**src/rtl/can_pkg.sv**
```systemverilog
// ---------------------------------------------------------------------------
// can_pkg
// Shared definitions for the CAN receive field controller:
//   - field_e     : field/state codes, also driven on the controller's field port
//   - LEN_*       : bit lengths of the multi-bit fields
//   - BASE_*      : frame length excluding IFS and data, standard / extended
//   - data_bit_count() : number of data-field bits implied by RTR and DLC
// ---------------------------------------------------------------------------
package can_pkg;

    typedef enum logic [3:0] {
        F_IDLE    = 4'd0,
        F_ID_A    = 4'd1,
        F_RTR_SRR = 4'd2,
        F_IDE     = 4'd3,
        F_ID_B    = 4'd4,
        F_RTR_EXT = 4'd5,
        F_R1      = 4'd6,
        F_R0      = 4'd7,
        F_DLC     = 4'd8,
        F_DATA    = 4'd9,
        F_CRC     = 4'd10,
        F_CRC_DEL = 4'd11,
        F_ACK     = 4'd12,
        F_ACK_DEL = 4'd13,
        F_EOF     = 4'd14,
        F_IFS     = 4'd15
    } field_e;

    localparam logic [6:0] LEN_ONE  = 7'd1;
    localparam logic [6:0] LEN_ID_A = 7'd11;
    localparam logic [6:0] LEN_ID_B = 7'd18;
    localparam logic [6:0] LEN_DLC  = 7'd4;
    localparam logic [6:0] LEN_CRC  = 7'd15;
    localparam logic [6:0] LEN_EOF  = 7'd7;
    localparam logic [6:0] LEN_IFS  = 7'd3;

    // Frame length from SOF to the end of EOF when the data field is empty.
    localparam logic [7:0] BASE_STD = 8'd44;
    localparam logic [7:0] BASE_EXT = 8'd64;

    // Remote frames carry no data; DLC values above 8 still mean 8 bytes.
    function automatic logic [6:0] data_bit_count(input logic rtr_bit, input logic [3:0] dlc_val);
        logic [3:0] bytes;
        bytes = (dlc_val > 4'd8) ? 4'd8 : dlc_val;
        data_bit_count = rtr_bit ? 7'd0 : {bytes, 3'b000};
    endfunction

endpackage

```
**src/rtl/can_bit_watchdog.sv**
```systemverilog
// ---------------------------------------------------------------------------
// can_bit_watchdog
// Counts clocks since the last destuffed bit while a frame is in progress.
//   clk, rst_n : clock, asynchronous active-low reset
//   enable     : frame in progress; counter held at zero otherwise
//   restart    : a bit arrived this cycle; counter restarts
//   timeout    : single-cycle pulse when LIMIT clocks passed without restart
// ---------------------------------------------------------------------------
module can_bit_watchdog #(
    parameter int LIMIT = 200
) (
    input  logic clk,
    input  logic rst_n,
    input  logic enable,
    input  logic restart,
    output logic timeout
);
    localparam int CW = $clog2(LIMIT + 1);
    localparam logic [CW-1:0] LAST = CW'(LIMIT - 1);

    logic [CW-1:0] cnt_reg;

    // cnt_reg holds the number of bit-less clocks already seen, so the
    // LIMIT-th such clock is the one where the count reads LIMIT-1.
    always_ff @(posedge clk or negedge rst_n) begin
        if (!rst_n) begin
            cnt_reg <= '0;
        end else if (!enable || restart) begin
            cnt_reg <= '0;
        end else if (cnt_reg != LAST) begin
            cnt_reg <= cnt_reg + 1'b1;
        end
    end

    assign timeout = enable && !restart && (cnt_reg == LAST);

endmodule

```
**src/rtl/can_rx_field_ctrl.sv**
```systemverilog
// ---------------------------------------------------------------------------
// can_rx_field_ctrl
// Tracks the field structure of a received CAN frame from destuffed bits.
//   clk, rst_n          : clock, asynchronous active-low reset
//   din, dvalid         : destuffed bit and its one-cycle strobe
//   sof                 : start of frame, coincides with the SOF bit strobe
//   error, overload     : abort requests
//   sample_en           : high from SOF through the last IFS bit
//   field               : current field code (can_pkg::field_e)
//   frame_bits          : destuffed bits received so far, SOF included
//   frame_length_bits   : total length excluding IFS, valid with length_valid
//   id, ide, rtr, dlc   : captured header fields
//   crc_en              : high from SOF through the last data bit
//   frame_done          : pulse after the 7th EOF bit
//   frame_abort         : pulse after an abort (error, overload or watchdog)
// ---------------------------------------------------------------------------
module can_rx_field_ctrl
    import can_pkg::*;
#(
    parameter int clk_speed_MHz      = 100,
    parameter int can_bit_rate_Kbits = 1000
) (
    input  logic        clk,
    input  logic        rst_n,
    input  logic        din,
    input  logic        dvalid,
    input  logic        sof,
    input  logic        error,
    input  logic        overload,
    output logic        sample_en,
    output logic [3:0]  field,
    output logic [7:0]  frame_bits,
    output logic [7:0]  frame_length_bits,
    output logic        length_valid,
    output logic [28:0] id,
    output logic        ide,
    output logic        rtr,
    output logic [3:0]  dlc,
    output logic        crc_en,
    output logic        frame_done,
    output logic        frame_abort
);
    localparam int BIT_CYCLES = clk_speed_MHz * 1000 / can_bit_rate_Kbits;
    localparam int WD_LIMIT   = (2 * BIT_CYCLES < 2) ? 2 : 2 * BIT_CYCLES;

    field_e      state_reg, state_next;
    logic [6:0]  cnt_reg, cnt_next;
    logic [6:0]  field_len;
    logic [6:0]  n_bits_reg;
    logic [6:0]  n_calc;
    logic        last_bit;
    logic        start;
    logic        abort;
    logic        timeout;

    logic [7:0]  frame_bits_reg;
    logic [7:0]  frame_len_reg;
    logic        length_valid_reg;
    logic        sample_en_reg;
    logic        crc_en_reg;
    logic [28:0] id_reg;
    logic        ide_reg;
    logic        rtr_reg;
    logic [3:0]  dlc_reg;
    logic        frame_done_reg;
    logic        frame_abort_reg;

    can_bit_watchdog #(
        .LIMIT(WD_LIMIT)
    ) u_watchdog (
        .clk    (clk),
        .rst_n  (rst_n),
        .enable (state_reg != F_IDLE),
        .restart(dvalid),
        .timeout(timeout)
    );

    // Abort requests outrank any bit or SOF arriving in the same cycle.
    assign abort = (state_reg != F_IDLE) && (error || overload || timeout);
    assign start = (state_reg == F_IDLE) && sof && !error && !overload;

    // Data length using the DLC value that includes the bit arriving now.
    assign n_calc = data_bit_count(rtr_reg, {dlc_reg[2:0], din});

    always_comb begin
        field_len = LEN_ONE;
        case (state_reg)
            F_ID_A:  field_len = LEN_ID_A;
            F_ID_B:  field_len = LEN_ID_B;
            F_DLC:   field_len = LEN_DLC;
            F_DATA:  field_len = n_bits_reg;
            F_CRC:   field_len = LEN_CRC;
            F_EOF:   field_len = LEN_EOF;
            F_IFS:   field_len = LEN_IFS;
            default: field_len = LEN_ONE;
        endcase
    end

    assign last_bit = dvalid && (cnt_reg == field_len - 7'd1);

    // State register
    always_ff @(posedge clk or negedge rst_n) begin
        if (!rst_n) begin
            state_reg <= F_IDLE;
            cnt_reg   <= '0;
        end else begin
            state_reg <= state_next;
            cnt_reg   <= cnt_next;
        end
    end

    // Next-state logic
    always_comb begin
        state_next = state_reg;
        if (abort) begin
            state_next = F_IDLE;
        end else if (start) begin
            state_next = F_ID_A;
        end else if (last_bit) begin
            case (state_reg)
                F_ID_A:    state_next = F_RTR_SRR;
                F_RTR_SRR: state_next = F_IDE;
                F_IDE:     state_next = din ? F_ID_B : F_R0;
                F_ID_B:    state_next = F_RTR_EXT;
                F_RTR_EXT: state_next = F_R1;
                F_R1:      state_next = F_R0;
                F_R0:      state_next = F_DLC;
                F_DLC:     state_next = (n_calc != 7'd0) ? F_DATA : F_CRC;
                F_DATA:    state_next = F_CRC;
                F_CRC:     state_next = F_CRC_DEL;
                F_CRC_DEL: state_next = F_ACK;
                F_ACK:     state_next = F_ACK_DEL;
                F_ACK_DEL: state_next = F_EOF;
                F_EOF:     state_next = F_IFS;
                F_IFS:     state_next = F_IDLE;
                default:   state_next = state_reg;
            endcase
        end
    end

    // The per-field counter restarts on every state change.
    always_comb begin
        if (state_next != state_reg) begin
            cnt_next = '0;
        end else if (dvalid && (state_reg != F_IDLE)) begin
            cnt_next = cnt_reg + 7'd1;
        end else begin
            cnt_next = cnt_reg;
        end
    end

    // Frame bookkeeping and header capture
    always_ff @(posedge clk or negedge rst_n) begin
        if (!rst_n) begin
            frame_bits_reg   <= '0;
            frame_len_reg    <= '0;
            length_valid_reg <= 1'b0;
            sample_en_reg    <= 1'b0;
            crc_en_reg       <= 1'b0;
            id_reg           <= '0;
            ide_reg          <= 1'b0;
            rtr_reg          <= 1'b0;
            dlc_reg          <= '0;
            n_bits_reg       <= '0;
            frame_done_reg   <= 1'b0;
            frame_abort_reg  <= 1'b0;
        end else begin
            frame_done_reg  <= 1'b0;
            frame_abort_reg <= 1'b0;
            if (abort) begin
                frame_abort_reg  <= 1'b1;
                sample_en_reg    <= 1'b0;
                length_valid_reg <= 1'b0;
                crc_en_reg       <= 1'b0;
                frame_bits_reg   <= '0;
            end else if (start) begin
                frame_bits_reg   <= 8'd1;
                sample_en_reg    <= 1'b1;
                crc_en_reg       <= 1'b1;
                length_valid_reg <= 1'b0;
                frame_len_reg    <= '0;
                id_reg           <= '0;
                ide_reg          <= 1'b0;
                rtr_reg          <= 1'b0;
                dlc_reg          <= '0;
                n_bits_reg       <= '0;
            end else if (dvalid && (state_reg != F_IDLE)) begin
                // IFS bits are not part of the frame length.
                if ((state_reg != F_IFS) && (frame_bits_reg != 8'hFF)) begin
                    frame_bits_reg <= frame_bits_reg + 8'd1;
                end
                case (state_reg)
                    F_ID_A:    id_reg[28:18] <= {id_reg[27:18], din};
                    F_RTR_SRR: rtr_reg <= din;  // overwritten by RTR_EXT in extended frames
                    F_IDE:     ide_reg <= din;
                    F_ID_B:    id_reg[17:0] <= {id_reg[16:0], din};
                    F_RTR_EXT: rtr_reg <= din;
                    F_DLC: begin
                        dlc_reg <= {dlc_reg[2:0], din};
                        if (last_bit) begin
                            n_bits_reg       <= n_calc;
                            frame_len_reg    <= (ide_reg ? BASE_EXT : BASE_STD) + {1'b0, n_calc};
                            length_valid_reg <= 1'b1;
                            if (n_calc == 7'd0) begin
                                crc_en_reg <= 1'b0;
                            end
                        end
                    end
                    F_DATA: begin
                        if (last_bit) begin
                            crc_en_reg <= 1'b0;
                        end
                    end
                    F_EOF: begin
                        if (last_bit) begin
                            frame_done_reg <= 1'b1;
                        end
                    end
                    F_IFS: begin
                        if (last_bit) begin
                            sample_en_reg    <= 1'b0;
                            length_valid_reg <= 1'b0;
                            frame_bits_reg   <= '0;
                        end
                    end
                    default: ;
                endcase
            end
        end
    end

    // Output decode
    always_comb begin
        field             = state_reg;
        sample_en         = sample_en_reg;
        frame_bits        = frame_bits_reg;
        frame_length_bits = frame_len_reg;
        length_valid      = length_valid_reg;
        id                = id_reg;
        ide               = ide_reg;
        rtr               = rtr_reg;
        dlc               = dlc_reg;
        crc_en            = crc_en_reg;
        frame_done        = frame_done_reg;
        frame_abort       = frame_abort_reg;
    end

endmodule

```
**config.mk**
```make
export PLATFORM = asap7
export DESIGN_NAME = can_rx_field_ctrl
export DESIGN_NICKNAME = d
export VERILOG_FILES = /design/src/rtl/can_pkg.sv /design/src/rtl/can_bit_watchdog.sv /design/src/rtl/can_rx_field_ctrl.sv
export SDC_FILE = /design/constraint.sdc
export NUM_CORES = 1
export LEC_CHECK = 0
export ABC_AREA = 1
export BUFFER_PORTS_ARGS = -buffer_cell BUFx2_ASAP7_75t_R
export CAP_MARGIN = 20
export CORE_ASPECT_RATIO = 2
export CORE_MARGIN = 0.5
export CORE_UTILIZATION = 55
export CORNER = TC
export DETAILED_ROUTE_END_ITERATION = 8
export GPL_TIMING_DRIVEN = 0
export PLACE_DENSITY = 0.87
export REMOVE_ABC_BUFFERS = 1
export SYNTH_ARGS = -nofsm -noshare
export SYNTH_HDL_FRONTEND = slang
export SYNTH_HIERARCHICAL = 1
export SYNTH_MINIMUM_KEEP_SIZE = 0
export SYNTH_SLANG_ARGS = --single-unit
```
**constraint.sdc**
```tcl
# times in ps, capacitances in fF
create_clock -name clk -period 630 [get_ports clk]
set_input_delay 63 -clock clk [delete_from_list [all_inputs] [get_ports clk]]
set_output_delay 63 -clock clk [all_outputs]
set_load 5 [all_outputs]
```
**asap7_excerpts/config.mk**
```make
# Excerpt of asap7/config.mk
# The design's config.mk overrides what is set with ?=.
export DONT_USE_CELLS          = *x1p*_ASAP7* *xp*_ASAP7*
export DONT_USE_CELLS          += SDF* ICG*
export MIN_ROUTING_LAYER       ?= M2
export MIN_CLK_ROUTING_LAYER   ?= M4
export MAX_ROUTING_LAYER       ?= M7
```
**asap7_excerpts/tech.lef**
```lef
# Excerpt of asap7/lef/asap7_tech_1x_201209.lef
LAYER M1
  TYPE ROUTING ;
  DIRECTION VERTICAL ;
  PITCH 0.036 ;
  WIDTH 0.018 ;
END M1
LAYER M2
  TYPE ROUTING ;
  DIRECTION HORIZONTAL ;
  WIDTH 0.018 ;
  PITCH 0.045 0.036 ;
END M2
LAYER M3
  TYPE ROUTING ;
  DIRECTION VERTICAL ;
  PITCH 0.036 ;
  WIDTH 0.018 ;
END M3
LAYER M4
  TYPE ROUTING ;
  DIRECTION HORIZONTAL ;
  PITCH 0.048 ;
  WIDTH 0.024 ;
END M4
LAYER M5
  TYPE ROUTING ;
  DIRECTION VERTICAL ;
  PITCH 0.048 ;
  WIDTH 0.024 ;
END M5
LAYER M6
  TYPE ROUTING ;
  DIRECTION HORIZONTAL ;
  PITCH 0.064 ;
  WIDTH 0.032 ;
END M6
LAYER M7
  TYPE ROUTING ;
  DIRECTION VERTICAL ;
  PITCH 0.064 ;
  WIDTH 0.032 ;
  TYPE ROUTING ;
  DIRECTION VERTICAL ;
END M7
# Excerpt of asap7/lef/asap7sc7p5t_28_R_1x_220121a.lef
SITE asap7sc7p5t
  CLASS CORE ;
  SIZE 0.054 BY 0.270 ;
END asap7sc7p5t
```
**asap7_excerpts/setRC.tcl**
```tcl
# Excerpt of asap7/setRC.tcl
# kohm/um and fF/um, for estimates until the routed wires are extracted.
set_layer_rc -layer M2 -resistance 4.62311E-02 -capacitance 1.84542E-01
set_layer_rc -layer M3 -resistance 3.63251E-02 -capacitance 1.53955E-01
set_layer_rc -layer M4 -resistance 2.03083E-02 -capacitance 1.89434E-01
set_layer_rc -layer M5 -resistance 1.93005E-02 -capacitance 1.71593E-01
set_layer_rc -layer M6 -resistance 1.18619E-02 -capacitance 1.76146E-01
set_layer_rc -layer M7 -resistance 1.25311E-02 -capacitance 1.47030E-01
set_wire_rc -signal -resistance 3.23151E-02 -capacitance 1.73323E-01
set_wire_rc -clock -resistance 5.13971E-02 -capacitance 1.44549E-01
```
**asap7_excerpts/cells.lib**
```liberty
/* Parts of the Liberty data used for synthesis and timing (excerpt, values as in the source). It
   holds, for a selection of cell families, the type with the most total area after synthesis of the
   first run. It also covers part of the worst setup path after layout of the first run. Delay
   tables are given for some arcs of that path, cut to the rows and columns near its slews and
   loads. All files have the units and conditions of the first. Everything else is left out. */
/* asap7/lib/NLDM/asap7sc7p5t_AO_RVT_TT_nldm_211120.lib.gz */
library (asap7sc7p5t_AO_RVT_TT_nldm_211120) {
  delay_model : table_lookup;
  capacitive_load_unit (1,ff);
  leakage_power_unit : "1pW";
  time_unit : "1ps";
  voltage_unit : "1V";
  input_threshold_pct_fall : 50;
  input_threshold_pct_rise : 50;
  nom_temperature : 25;
  nom_voltage : 0.7;
  output_threshold_pct_fall : 50;
  output_threshold_pct_rise : 50;
  slew_lower_threshold_pct_fall : 10;
  slew_lower_threshold_pct_rise : 10;
  slew_upper_threshold_pct_fall : 90;
  slew_upper_threshold_pct_rise : 90;
  operating_conditions (PVT_0P7V_25C) {
    process : 1;
    temperature : 25;
    voltage : 0.7;
  }
  lu_table_template (delay_template_7x7_x1) {
    variable_1 : input_net_transition;
    variable_2 : total_output_net_capacitance;
  }
  cell (AO21x1_ASAP7_75t_R) {
    area : 0.08748;
    leakage_power () {
      value : 121.333;
    }
    pin (Y) {
      direction : output;
      function : "(A1 * A2) + (B)";
      max_capacitance : 46.08;
      timing () {
        related_pin : "A2";
        timing_sense : positive_unate;
        timing_type : combinational;
        cell_rise (delay_template_7x7_x1) {
          index_1 ("20, 40, 80");
          index_2 ("0.72, 1.44");
          values ( \
            "21.2231, 24.5057", \
            "25.2341, 28.6033", \
            "30.7877, 34.2057" \
          );
        }
      }
    }
    pin (A1) {
      direction : input;
      capacitance : 0.556025;
      rise_capacitance : 0.556025;
      fall_capacitance : 0.547479;
    }
    pin (A2) {
      direction : input;
      capacitance : 0.57002;
      rise_capacitance : 0.57002;
      fall_capacitance : 0.56961;
    }
    pin (B) {
      direction : input;
      capacitance : 0.570737;
      rise_capacitance : 0.56451;
      fall_capacitance : 0.570737;
    }
  }
}
/* asap7/lib/NLDM/asap7sc7p5t_INVBUF_RVT_TT_nldm_220122.lib.gz */
library (asap7sc7p5t_INVBUF_RVT_TT_nldm_211120) {
  lu_table_template (delay_template_7x7_x1) {
    variable_1 : input_net_transition;
    variable_2 : total_output_net_capacitance;
  }
  cell (INVx1_ASAP7_75t_R) {
    area : 0.04374;
    leakage_power () {
      value : 51.1588;
    }
    pin (Y) {
      direction : output;
      function : "!A";
      max_capacitance : 46.08;
      timing () {
        related_pin : "A";
        timing_sense : negative_unate;
        timing_type : combinational;
        cell_fall (delay_template_7x7_x1) {
          index_1 ("5, 10, 20, 40, 80, 160, 320");
          index_2 ("0.72, 1.44, 2.88, 5.76");
          values ( \
            "6.00518, 8.39622, 13.0781, 22.4237", \
            "7.71302, 10.1596, 14.8368, 24.1492", \
            "10.1061, 13.3743, 18.4017, 27.697", \
            "13.269, 17.8226, 24.5832, 35.049", \
            "17.3575, 23.7179, 33.1966, 47.1425", \
            "22.5185, 31.2389, 44.3655, 63.7283", \
            "28.6074, 40.4989, 58.5851, 85.3283" \
          );
        }
      }
    }
    pin (A) {
      direction : input;
      capacitance : 0.619928;
      rise_capacitance : 0.619928;
      fall_capacitance : 0.619647;
    }
  }
}
/* asap7/lib/NLDM/asap7sc7p5t_SEQ_RVT_TT_nldm_220123.lib */
library (asap7sc7p5t_SEQ_RVT_TT_nldm_220123) {
  cell (DFFASRHQNx1_ASAP7_75t_R) {
    area : 0.37908;
    leakage_power () {
      value : 288.555;
    }
    pin (QN) {
      direction : output;
      function : "IQN";
      max_capacitance : 46.08;
    }
    pin (CLK) {
      direction : input;
      capacitance : 0.462899;
      rise_capacitance : 0.462899;
      fall_capacitance : 0.461096;
    }
    pin (D) {
      direction : input;
      capacitance : 0.561679;
      rise_capacitance : 0.561679;
      fall_capacitance : 0.558755;
    }
    pin (RESETN) {
      direction : input;
      capacitance : 0.73979;
      rise_capacitance : 0.73979;
      fall_capacitance : 0.737324;
    }
    pin (SETN) {
      direction : input;
      capacitance : 1.07945;
      rise_capacitance : 1.07724;
      fall_capacitance : 1.07945;
    }
    ff (IQN,IQNN) {
      clear : "!SETN";
      clocked_on : "CLK";
      next_state : "!D";
      preset : "!RESETN";
    }
  }
}
/* asap7/lib/NLDM/asap7sc7p5t_SIMPLE_RVT_TT_nldm_211120.lib.gz */
library (asap7sc7p5t_SIMPLE_RVT_TT_nldm_211120) {
  lu_table_template (delay_template_7x7_x1) {
    variable_1 : input_net_transition;
    variable_2 : total_output_net_capacitance;
  }
  cell (AND2x2_ASAP7_75t_R) {
    area : 0.08748;
    pin (Y) {
      direction : output;
      function : "(A * B)";
      max_capacitance : 92.16;
      timing () {
        related_pin : "A";
        timing_sense : positive_unate;
        timing_type : combinational;
        cell_fall (delay_template_7x7_x1) {
          index_1 ("20, 40, 80");
          index_2 ("1.44, 2.88");
          values ( \
            "25.4196, 28.5315", \
            "32.0602, 35.2617", \
            "42.0096, 45.4473" \
          );
        }
      }
    }
    pin (A) {
      direction : input;
      capacitance : 0.483326;
      rise_capacitance : 0.483326;
      fall_capacitance : 0.470103;
    }
    pin (B) {
      direction : input;
      capacitance : 0.526322;
      rise_capacitance : 0.526025;
      fall_capacitance : 0.526322;
    }
  }
  cell (NAND3x1_ASAP7_75t_R) {
    area : 0.16038;
    pin (Y) {
      direction : output;
      function : "(!A) + (!B) + (!C)";
      max_capacitance : 46.08;
      timing () {
        related_pin : "A";
        timing_sense : negative_unate;
        timing_type : combinational;
        cell_fall (delay_template_7x7_x1) {
          index_1 ("20, 40");
          index_2 ("1.44, 2.88, 5.76, 11.52");
          values ( \
            "13.2876, 17.7969, 25.8329, 41.9126", \
            "16.8545, 22.8364, 32.2364, 48.2353" \
          );
        }
      }
    }
    pin (A) {
      direction : input;
      capacitance : 1.29358;
      rise_capacitance : 1.29249;
      fall_capacitance : 1.29358;
    }
    pin (B) {
      direction : input;
      capacitance : 1.26033;
      rise_capacitance : 1.26033;
      fall_capacitance : 1.20717;
    }
    pin (C) {
      direction : input;
      capacitance : 1.208;
      rise_capacitance : 1.208;
      fall_capacitance : 1.14982;
    }
  }
  cell (NOR2x2_ASAP7_75t_R) {
    area : 0.1458;
    pin (Y) {
      direction : output;
      function : "(!A * !B)";
      max_capacitance : 92.16;
      timing () {
        related_pin : "B";
        timing_sense : negative_unate;
        timing_type : combinational;
        cell_rise (delay_template_7x7_x1) {
          index_1 ("10, 20");
          index_2 ("5.76, 11.52");
          values ( \
            "18.6496, 29.9308", \
            "21.7877, 33.1574" \
          );
        }
      }
    }
    pin (A) {
      direction : input;
      capacitance : 1.93079;
      rise_capacitance : 1.86264;
      fall_capacitance : 1.93079;
    }
    pin (B) {
      direction : input;
      capacitance : 2.05083;
      rise_capacitance : 2.05083;
      fall_capacitance : 2.04352;
    }
  }
}
```
-- Word level (Yosys, flattened, before mapping)
Index checks and enable logic that the tools add are counted.
- add/subtract/negate cells: 5
- $lt $le $gt $ge: 1
- equal/unequal tests: 25
- multiplexer cells: 63
- bitwise operators: 1
- reductions and logical operators: 44
- operators by type and width (operator ; number):
    $mux W8 ; 12
    $pmux W4 S15 ; 1
    $mux W29 ; 2
    $mux W7 ; 8
    $pmux W7 S7 ; 1
    $eq A4 B4 Y1 const B ; 8
    $mux W4 ; 7
    $mux W1 ; 26
    $ne A4 B4 Y1 const B ; 5
    $mux W18 ; 1
    $reduce_and A3 Y1 ; 6
    $reduce_bool A2 Y1 ; 9
    $add A8 B1 Y8 const B ; 2
    $eq A4 B3 Y1 const B ; 4
    $ne A8 B8 Y1 const B ; 2
    $reduce_bool A4 Y1 ; 3
    $mux W11 ; 1
    $logic_and A1 B1 Y1 ; 9
    $reduce_bool A3 Y1 ; 3
    $add A7 B7 Y8 ; 1
    $eq A4 B2 Y1 const B ; 2
    $eq A8 B8 Y1 const B ; 1
    $reduce_and A4 Y1 ; 2
    $add A7 B1 Y7 const B ; 1
    other kinds (15) ; 22
- flip-flop bits (word level): 82
- input bits: 7
- output and inout bits: 60
- logic and storage cells: 155

-- Logic depth before layout (Yosys ltp)
Gate-level depths: netlist of the first run.
- depth after elaboration: 11
- mapped depth: 20

-- Cells and area by module
The synthesis of the first run kept the hierarchy.
- by module, submodules not included (module ; times used ; cells an instance ; area each (µm²)):
    can_rx_field_ctrl ; 1 ; 469 ; 63.788
    can_bit_watchdog ; 1 ; 49 ; 7.246

-- Worst setup path before layout of the first run
No wires, ideal clock.
- path type: reg2reg
- start point: reg state_reg[3] (netlist: field[3])
- end point: reg cnt_reg[6] (netlist name)
- setup time: 28.5 ps
- data arrival time: 483.4 ps
- slack: 118.1 ps
- stages on the path, launching flop included: 21
- buffers on the path: 2
- cell sequence: DFFASRHQNx1 BUFx12f NAND2x1 NOR2x2 INVx1 INVx1 NOR2x2 NAND3x1 NOR2x1 INVx1 AOI21x1 BUFx6f NOR2x2 NAND2x2 NAND2x1 NOR2x1 AND2x2 NAND2x1 OR3x1 XNOR2x1 NOR3x1
- RTL lines (item ; line ; text):
    from (decl) ; can_rx_field_ctrl.sv:46 ; field_e state_reg, state_next;
    from (signal assigned) ; can_rx_field_ctrl.sv:107 ; state_reg <= state_next;

-- Worst setup path after layout of the first run
- start point: reg state_reg[0] (netlist: field[0])
- end point: reg id_reg[5] (netlist: id[5])
- cells in the longest elaborated chain, start to end: 7
- ends and longest elaborated chain (item ; line ; text):
    $reduce_bool A4 Y1 ; can_rx_field_ctrl.sv:73 ; .enable (state_reg != F_IDLE),
    $logic_and A1 B1 Y1 (2 in a row) ; can_bit_watchdog.sv:35 ; assign timeout = enable && !restart && (cnt_reg == LAST);
    net timeout ; can_rx_field_ctrl.sv:54 ; logic timeout;
    $logic_or A1 B1 Y1 ; can_rx_field_ctrl.sv:79 ; assign abort = (state_reg != F_IDLE) && (error || overload || timeout);
    $logic_and A1 B1 Y1 ; can_rx_field_ctrl.sv:79 ;
    $not A1 Y1 (no source line) ; - ;
    $reduce_and A3 Y1 (no source line) ; - ;
    to (signal assigned) ; can_rx_field_ctrl.sv:196 ; F_ID_B: id_reg[17:0] <= {id_reg[16:0], din};
    to (decl) ; can_rx_field_ctrl.sv:61 ; logic [28:0] id_reg;
The timed path passes the listed nets, and every way through them passes these cells.
A chain may end at the register's enable or synchronous reset.

-- Use of the excerpt's cells after synthesis of the first run
- instances and area (cell type ; number ; area of all instances (µm²)):
    DFFASRHQNx1 ; 77 ; 29.189
    AO21x1 ; 48 ; 4.199
    INVx1 ; 93 ; 4.068
    NAND3x1 ; 10 ; 1.604
    NOR2x2 ; 9 ; 1.312
    AND2x2 ; 13 ; 1.137
    other types (35) ; 268 ; 29.524
    all cells ; 518 ; 71.034

-- Cell delays on the worst setup path of the routed design of the first run
With extracted wires. A load is pins plus wire; the timer also models wire resistance, so a delay can differ from the table's value at that load.
- path type: reg2reg
- launch clock arrival: 64.4 ps
- arc by arc (cell type ; pins ; transitions ; input wire delay (ps) ; slew at the input (ps) ; load (fF) ; cell delay (ps)):
    DFFASRHQNx1 ; CLK->QN ; rise->fall ; 0.0 ; 26.1 ; 8.98 ; 99.3
    NAND2x1 ; B->Y ; fall->rise ; 0.5 ; 80.7 ; 4.48 ; 49.1
    NOR2x2 ; B->Y ; rise->fall ; 0.3 ; 60.1 ; 4.24 ; 26.5
    INVx1 ; A->Y ; fall->rise ; 0.3 ; 34.1 ; 0.74 ; 14.6
    INVx1 ; A->Y ; rise->fall ; 0.1 ; 15.9 ; 2.09 ; 14.2
    NOR2x2 ; B->Y ; fall->rise ; 0.2 ; 18.0 ; 6.57 ; 22.5
    NAND3x1 ; A->Y ; rise->fall ; 0.4 ; 34.8 ; 4.75 ; 27.0
    NOR2x1 ; B->Y ; fall->rise ; 0.5 ; 39.7 ; 0.64 ; 15.1
    INVx1 ; A->Y ; rise->fall ; 0.0 ; 17.7 ; 1.76 ; 13.7
    AOI21x1 ; A1->Y ; fall->rise ; 0.1 ; 16.2 ; 9.06 ; 44.9
    INVx1 ; A->Y ; rise->fall ; 0.8 ; 88.5 ; 3.01 ; 34.9
    AND2x2 ; A->Y ; fall->fall ; 0.2 ; 40.6 ; 2.47 ; 34.4
    INVx1 ; A->Y ; fall->rise ; 0.1 ; 14.3 ; 4.43 ; 24.8
    NOR2x1 ; B->Y ; rise->fall ; 0.6 ; 43.4 ; 14.30 ; 62.8
    INVx2 ; A->Y ; fall->rise ; 3.8 ; 111.3 ; 12.44 ; 63.2
    AO21x1 ; A2->Y ; rise->rise ; 1.6 ; 79.7 ; 0.84 ; 31.3
- data arrival time: 652.1 ps
- required time: 676.3 ps
- slack: 24.1 ps

==> reports/metrics.csv, run 1 <==
stage,metric,value,unit
floorplanning,ios,67,
synth,synth-xor-area-share,5.91,%
synth,syn_inst,518,
synth,synth_fa_ha_area_share,0,%
floorplanning,rows,59,
detailed_routing,ant_nets,0,
sta,fmax,1.65,GHz
cts,h-tree-depth,3,
global_routing,grt.m4_usage,2.18,%
cts,cts_tree,built,
cts,root_buffer,BUFx4,
placed_design,dpl.hpwl,1070,um
job,drv_cap,0,
floorplanning,dieArea,154,sq um
power,power,0.633,mW
global_routing,grt_usage,11.2,%
synth,synth_comb_area_leader,simple AND/OR/NAND/NOR gates,
setup_path,path_class,reg -> reg,
synth,synth-compound-area-share,16.8,%
synth,ys_seq_area_share,41.1,%
power,peakVddDrop,2480,uV
power,cellLeakagePower,61.6,nW
detailed_routing,drc,0,
cts,cts_sinks,77,
global_routing,use_m2,20.7,%
placed_design,gp_congestion,0.525,
layout,nFillCells,651,
cts,cts-hold-fix-buffers,0,
detailed_routing,wl,1330,um
sta,setup_viol,0,
synth,netlist_area,71.0,sq um
synth,ys_seq_elements,77,
global_routing,gr-max-usage-layer,M3,
placed_design,placed_cell_area,81.1,sq um
placed_design,dpl_worst_slack,-51.7,ps
cts,clk_pin_slew_worst_paths,26,ps
global_routing,grt_max_degree,39,
worst_hold_path,min_path_type,in -> async,
global_routing,use_m3,27.2,%
detailed_routing,vias_per_cell,6.21,
setup_path,path_max_fanout,19,
setup_path,cp-end-kind,flop,
layout,fin_nets,663,
cts,cts_buffers,9,
sta,min_period_over_period,96.2,%
power,power_density,7600,nW/um^2
sta,hold_viol_final,0,
layout,antenna_cells,0,
synth,yosys_warnings,33,
global_routing,grt_pass1_vias,4717,
layout,layout-drive-gt1-share,24.4,%
synth,synth-simple-area-share,26.6,%
sta,tightest_slew,265,ps
synth,async_flop_share,100,%
detailed_routing,drt_first_pass_iters,2,
sta,maxSlewHeadroom,17.3,%
setup_path,start_kind,flop,
floorplanning,die_y,17.1,um
floorplanning,die_x,9.04,um
detailed_routing,first_iter_violations,93,
sta,timing.clock.skew,4.44,ps
synth,ys_types,41,
global_routing,globalRouteOverflowTotal,0,
sta,setup_ws,24.1,ps
cts,clockBufferDepth,2,
layout,synthToLayoutAreaGrowth,17.2,%
synth,ys.flop_type,DFFASRHQNx1,
status,status,"finished, final reports clean",
setup_path,required,676,ps
layout,final_cell_area,83.3,sq um
sta,drv_slew,0,
detailed_routing,routedWlPerCell,1.70,um
layout,largest_reg_flops,29,
cts,clkLatencyLatePin,65,ps
setup_path,critPathArrivalTime,652,ps
detailed_routing,vias,4840,
global_routing,grt_pass1_wl,2170,um
placed_design,port_buffers,64,
sta,period_minus_slack,606,ps
floorplanning,initial_core_util,55.8,%
floorplanning,fp.coreArea,127,sq um
sta,rsz0062_at_grt,no,
synth,avgSynthCellArea,0.137,sq um
[power breakdown]
group	internal [mW]	leakage [nW]	switching (mW)
clock network	0.0373	2.01	0.0547
registers	0.135	11.3	0.0222
logic	0.130	48.3	0.253
[cell families (layout without fill, tap and decap cells)]
family                    Yosys count  count (layout)
AOI/OAI and AO/OA                 111             111
xor gates and xnor gates           26              26
buffers and inverters             119             186
DFF                                77              77
other                               3              79
and+or+nand+nor                   182             182
[repair_timing]
item                                    in CTS  in global routing
gates cloned                                 0                  0
resized for setup                            1                  0
endpoints found under the setup margin      31                 19
setup buffers                                2                  2
[stage by stage]
step	std cells	TNS, ps	util, %	hold slack [ps]
finish	779	0	65.4	8.73
global route	779	0	65.4	8.09
CTS	777	0	65.3	8.76
detailed placement	759	-924	63.7	57.9
global placement	757	-855	63.2	57.2
floorplan	575	0	-	41.8
[routing by layer]
metal,vias up,routed length [um],share of wire [%]
M4,51,98,7.4
M2,2662,376,28
M6,0,0,0
M1,1847,-,-
M5,0,42,3.2
M3,280,807,61
M7,-,0,0
[final timing paths]
kind / startpoint / end / slack (ps) / cells after the start
min in group clk: din / dlc[0] / 35 / 2
worst min register to register: sample_en / sample_en / 57 / 1
worst max-delay path: field[0] / id[5] / 24 / 15
max in group asynchronous: rst_n / u_watchdog/cnt_reg[2] / 509 / 3
worst max register to register: field[0] / id[5] / 24 / 15
worst min-delay path: rst_n / frame_length_bits[4] / 9 / 1
[Yosys cell counts, types with 10 or more instances]
cell / n / share of area [%]
AND2x2: 13 / 1.6
AND3x1: 39 / 4.8
AO21x1: 48 / 5.9
AOI21x1: 15 / 2.5
BUFx2: 11 / 1.1
DFFASRHQNx1: 77 / 41
INVx1: 93 / 5.7
NAND2x1: 36 / 4.4
NAND3x1: 10 / 2.3
NOR2x1: 39 / 4.8
NOR3x1: 12 / 2.7
OAI21x1: 22 / 3.6
XOR2x2: 21 / 4.7
[critical path, cell delays in order (launching register included)]
cell,delay (ps)
DFFASRHQNx1,99
NAND2x1,49
NOR2x2,27
INVx1,15
INVx1,14
NOR2x2,22
NAND3x1,27
NOR2x1,15
INVx1,14
AOI21x1,45
INVx1,35
AND2x2,34
INVx1,25
NOR2x1,63
INVx2,63
AO21x1,31
[cell type report]
type / instances / area [sq um] / area share (%)
multi-input cells: 319 / 35.0 / 42.0
flip-flops and latches: 77 / 29.2 / 35.0
repair buffers: 70 / 5.66 / 6.79
inverters: 100 / 4.67 / 5.60
tie cells: 79 / 3.46 / 4.15
well taps: 118 / 3.44 / 4.13
clock buffers: 10 / 1.12 / 1.35
clock inverters: 6 / 0.744 / 0.893
[cells in the final DEF, fill, tap and decap left out, types with 2 or more instances in the layout]
cell type and n:
AND2x2 13, AND3x1 39, AND4x1 2, AND5x1 3, AO21x1 48, AO32x1 7
AOI211x1 2, AOI21x1 15, BUFx16f 2, BUFx2 64, BUFx3 4, BUFx4 9
DFFASRHQNx1 77, INVx1 92, INVx2 4, INVx3 2, INVx4 3, INVx5 3
NAND2x1 36, NAND2x2 9, NAND3x1 10, NOR2x1 39, NOR2x2 9, NOR3x1 12
OA211x2 2, OA21x2 6, OAI21x1 22, OAI22x1 6, OR2x2 2, OR3x1 7
TIEHIx1 77, TIELOx1 2, XNOR2x2 3, XOR2x2 21
Note: power is estimated with default switching activity, not from simulation.
==> inputs of run 2 (changes only) <==
Settings changed: CELL_PAD_IN_SITES_DETAIL_PLACEMENT from default to 0, CELL_PAD_IN_SITES_GLOBAL_PLACEMENT from default to 1, CORE_UTILIZATION 55 to 47, PLACE_DENSITY 0.87 to 0.91, SKIP_CTS_REPAIR_TIMING from default to 1.
==> run 2 against run 1 <==
Effect of this change: die area rose by 16%; sequential power barely moved; final cell count rose by 2.1%; maximum frequency rose by 0.70%; via count fell by 1.2%; critical path type unchanged.
==> reports/metrics.csv, run 2 (synthesis gave the netlist of run 1 again) <==
stage,metric,value,unit
placed_design,dpl_worst_slack,-59.2,ps
sta,finalSetupTns,0,ps
setup_path,critPathArrivalTime,649,ps
floorplanning,die_y,18.4,um
cts,clkLatencyLatePin,65,ps
placed_design,port_buffers,64,
cts,clk_pin_slew_worst_paths,29,ps
global_routing,grt_usage,8.71,%
sta,maxSlewHeadroom,12.1,%
sta,timing.clock.skew,4.67,ps
layout,final_util,56.6,%
sta,min_period_over_period,95.5,%
detailed_routing,vias,4784,
setup_path,cp-end-kind,flop,
global_routing,grt_max_degree,39,
floorplanning,fp.coreArea,149,sq um
floorplanning,rows,64,
floorplanning,initial_core_util,47.6,%
worst_hold_path,min_path_type,in -> async,
global_routing,grt_pass1_wl,2050,um
floorplanning,die_x,9.69,um
status,status,"finished, final reports clean",
sta,fmax,1.66,GHz
setup_path,worstPathCellList,NAND2x1 -> NOR2x2 -> INVx1 -> INVx1 -> NOR2x2 -> NAND3x1 -> NOR2x1 -> INVx1 -> AOI21x1 -> INVx1 -> AND2x2 -> INVx1 -> NOR2x1 -> INVx3 -> AO21x1,
power,cellLeakagePower,62.9,nW
floorplanning,ios,67,
global_routing,globalRouteOverflowTotal,0,
sta,hold_slack,5.09,ps
sta,drv_slew,0,
placed_design,placed_cell_area,81.3,sq um
detailed_routing,ant_nets,0,
cts,cts_tree,built,
setup_path,worst-path-buf-inv,6,
sta,period_minus_slack,602,ps
placed_design,dp.cells,769,
cts,h-tree-depth,3,
detailed_routing,wl_m2,483,um
detailed_routing,dr_wl_m4,104,um
sta,rsz0062_at_grt,no,
setup_path,critPathTopFamily,simple AND/OR/NAND/NOR gates,
detailed_routing,routedWlPerCell,1.54,um
layout,fin_nets,669,
job,drv_cap,0,
cts,root_buffer,BUFx4,
layout,final_cell_area,84.4,sq um
sta,setup_ws,28.3,ps
detailed_routing,wl_m3,610,um
setup_path,rrSetupSlack,28,ps
detailed_routing,wl,1230,um
global_routing,grt_pass1_vias,4477,
setup_path,slowest_delay,101,ps
setup_path,path_max_fanout,19,
setup_path,start_kind,flop,
layout,layout-drive-gt1-share,25.0,%
power,peakVddDrop,2310,uV
layout,final_common_cell,INVx1,
power,power,0.640,mW
power,power_density,7580,nW/um^2
setup_path,crit_path_frequent_cell,INVx1,
sta,tightest_slew,281,ps
setup_path,slowest_stage,DFFASRHQNx1,
detailed_routing,first_iter_violations,76,
cts,cts_sinks,77,
detailed_routing,vias_per_cell,6.02,
layout,fin_cells,795,
sta,hold_viol_final,0,
setup_path,required,677,ps
layout,largest_reg_flops,29,
floorplanning,dieArea,178,sq um
cts,cts_buffers,9,
cts,clockBufferDepth,2,
detailed_routing,drt_first_pass_iters,3,
placed_design,dpl.hpwl,931,um
layout,antenna_cells,0,
layout,synthToLayoutAreaGrowth,18.9,%
placed_design,gp_congestion,0.522,
detailed_routing,drc,0,
setup_path,path_class,reg -> reg,
sta,setup_viol,0,
layout,most-common-layout-cells,"INVx1, DFFASRHQNx1, TIEHIx1",
## run 2: worst paths after layout
path	startpoint	end	cells after the start
worst min-delay path	rst_n	id[16]	1
max in group asynchronous	rst_n	field[0]	2
worst max-delay path	field[0]	id[2]	15
min in group clk	din	dlc[0]	2
worst min register to register	frame_length_bits[3]	frame_length_bits[3]	1
worst max register to register	field[0]	id[2]	15
## run 2: worst reg2reg max path: stages, from the launching register on
cell	delay (ps)
DFFASRHQNx1	101
NAND2x1	52
NOR2x2	28
INVx1	15
INVx1	14
NOR2x2	24
NAND3x1	31
NOR2x1	17
INVx1	15
AOI21x1	45
INVx1	34
AND2x2	35
INVx1	23
NOR2x1	63
INVx3	57
AO21x1	31
## run 2: routing by layer
layer	track usage, %	vias to the layer above	part of all wire (%)
M2	21.5	2633	39
M5	2.68	0	2.4
M7	0	-	0
M3	16.9	253	50
M4	1.74	39	8.5
M1	-	1859	-
M6	0	0	0
## run 2: where the power goes
part,switching (mW),internal (mW)
sequential,0.0226,0.135
clock,0.0598,0.0388
combinational,0.248,0.136
## run 2: cell type report
class                           count  area, sq um
Tap cell                          128         3.73
Clock buffer                       10         1.12
Clock inverter                      6         1.06
Sequential cell                    77         29.2
Tie cell                           79         3.46
Timing Repair Buffer               76         6.18
Multi-Input combinational cell    319         35.0
Fill cell                         815         64.9
Inverter                          100         4.68
==> inputs of run 3 (changes only) <==
Settings changed: PLACE_DENSITY 0.91 to default, PLACE_DENSITY_LB_ADDON from default to 0.1, REMOVE_ABC_BUFFERS 1 to default.
==> run 3 against run 2 <==
Effect of this change: utilization up 0.56 points; hold slack better by 11 ps; power up 0.93%; final area up 0.98%; critical path depth up 3; sequential share of layout area down 0.34 points; maximum frequency up 3.2%; clock power down 3.7%; sequential power down 3%; non-clock buffer count up 10; largest power group unchanged.
==> reports/metrics.csv, run 3 (synthesis gave the netlist of run 1 again) <==
stage,metric,value,unit
job,drv_cap,0,
detailed_routing,vias_per_cell,5.92,
power,power,0.646,mW
sta,period_minus_slack,583,ps
setup_path,path_max_fanout,10,
status,status,"finished, final reports clean",
floorplanning,fp.coreArea,149,sq um
setup_path,start_kind,flop,
layout,fin_cells,803,
floorplanning,dieArea,178,sq um
cts,h-tree-depth,3,
placed_design,dp.cells,788,
placed_design,dpl.hpwl,1060,um
worst_hold_path,min_path_type,in -> async,
global_routing,grt_pass1_wl,2160,um
floorplanning,initial_core_util,47.6,%
sta,setup_viol,0,
setup_path,rrSetupSlack,47,ps
sta,min_period_over_period,92.5,%
sta,maxSlewHeadroom,67.1,%
cts,clkLatencyLatePin,64,ps
sta,drv_slew,0,
layout,fin_nets,679,
sta,finalSetupTns,0,ps
power,peakVddDrop,2620,uV
detailed_routing,drc,0,
sta,fmax,1.72,GHz
global_routing,grt_pass1_vias,4519,
cts,cts_tree,built,
setup_path,critPathArrivalTime,630,ps
global_routing,grt_max_degree,30,
setup_path,reg2reg_to,id[5],
placed_design,gp_congestion,0.532,
power,cellLeakagePower,65.6,nW
detailed_routing,wl,1320,um
floorplanning,die_x,9.69,um
cts,clockBufferDepth,2,
cts,root_buffer,BUFx4,
setup_path,cp-end-kind,flop,
sta,rsz0062_at_grt,no,
layout,layout-drive-gt1-share,25.8,%
setup_path,required,678,ps
layout,most-common-layout-cells,"INVx1, DFFASRHQNx1, TIEHIx1",
cts,clk_pin_slew_worst_paths,24,ps
setup_path,startpoint,field[3],
cts,cts_buffers,9,
layout,synthToLayoutAreaGrowth,20.0,%
sta,tightest_slew,105,ps
sta,timing.clock.skew,4.28,ps
detailed_routing,first_iter_violations,101,
layout,final_common_cell,INVx1,
detailed_routing,routedWlPerCell,1.64,um
global_routing,grt_usage,9.48,%
detailed_routing,ant_nets,0,
layout,antenna_cells,0,
setup_path,worstReg2RegStart,field[3],
floorplanning,ios,67,
cts,cts_sinks,77,
detailed_routing,drt_first_pass_iters,3,
global_routing,globalRouteOverflowTotal,0,
floorplanning,die_y,18.4,um
placed_design,port_buffers,63,
floorplanning,rows,64,
setup_path,ff2ff_path_depth,18,
setup_path,path_class,reg -> reg,
layout,largest_reg_flops,29,
sta,hold_viol_final,0,
layout,final_util,57.1,%
power,power_density,7580,nW/um^2
detailed_routing,vias,4756,
-- run 3: cell count changes in the layout (fill, tap and decap cells not counted), sizes merged --
| cell | previous run | this run |
|---|---|---|
| CKINVDC | 2 | 0 |
| INV | 104 | 102 |
| BUF | 86 | 98 |
-- run 3: per-layer routing --
metal	wire [um]	track usage, %	part of all wire [%]	vias up
M7	0	0	0	-
M5	35	3.06	2.7	0
M6	0	0	0	0
M3	713	20.6	54	199
M1	-	-	-	1879
M4	78	2.26	5.9	42
M2	488	20.1	37	2636
-- run 3: layout make-up --
class | instances | area [sq um]
buffer | 19 | 2.06
clock buffer | 12 | 1.50
clock inverter | 2 | 0.190
fill | 887 | 64.0
inverter | 100 | 4.65
multi-input combinational | 319 | 35.0
sequential | 77 | 29.2
tap | 128 | 3.73
tie | 79 | 3.46
timing repair buffer | 67 | 5.48
-- run 3: worst max-delay path: stages (launching register included) --
cell and delay, ps:
DFFASRHQNx1 70, BUFx12f 29, NAND2x1 40, NOR2x2 31
INVx1 14, INVx1 16, NOR2x2 24, NAND3x1 28
NOR2x1 16, INVx1 17, AOI21x1 16, BUFx6f 24
INVx1 18, AND2x2 29, INVx1 23, NOR2x1 43
INVx1 53, BUFx3 40, AO21x1 24
-- run 3: how the worst max path moves through the flow --
stage / end / cells past startpoint
after floorplan: cnt_reg[6] / 20
after global placement: id[6] / 18
after detailed placement: id[5] / 18
after CTS: id[5] / 18
after global routing: id[5] / 18
final: id[5] / 18
-- run 3: stage by stage --
stage,hold slack [ps],worst slack (ps),cell area [sq um]
2_1_floorplan,41.8,118,74.4
3_3_place_gp,56.9,51.4,82.7
3_5_place_dp,57.2,49.1,83.5
4_1_cts,-1.30,45.6,85.2
5_1_grt,13.3,20.1,85.3
6_report,16.3,47.2,85.3
-- run 3: power by group --
group	internal, mW	total [mW]	leakage [nW]	switching (mW)
combinational	0.143	0.398	52.1	0.255
sequential	0.135	0.153	11.3	0.0181
clock	0.0459	0.0950	2.16	0.0490
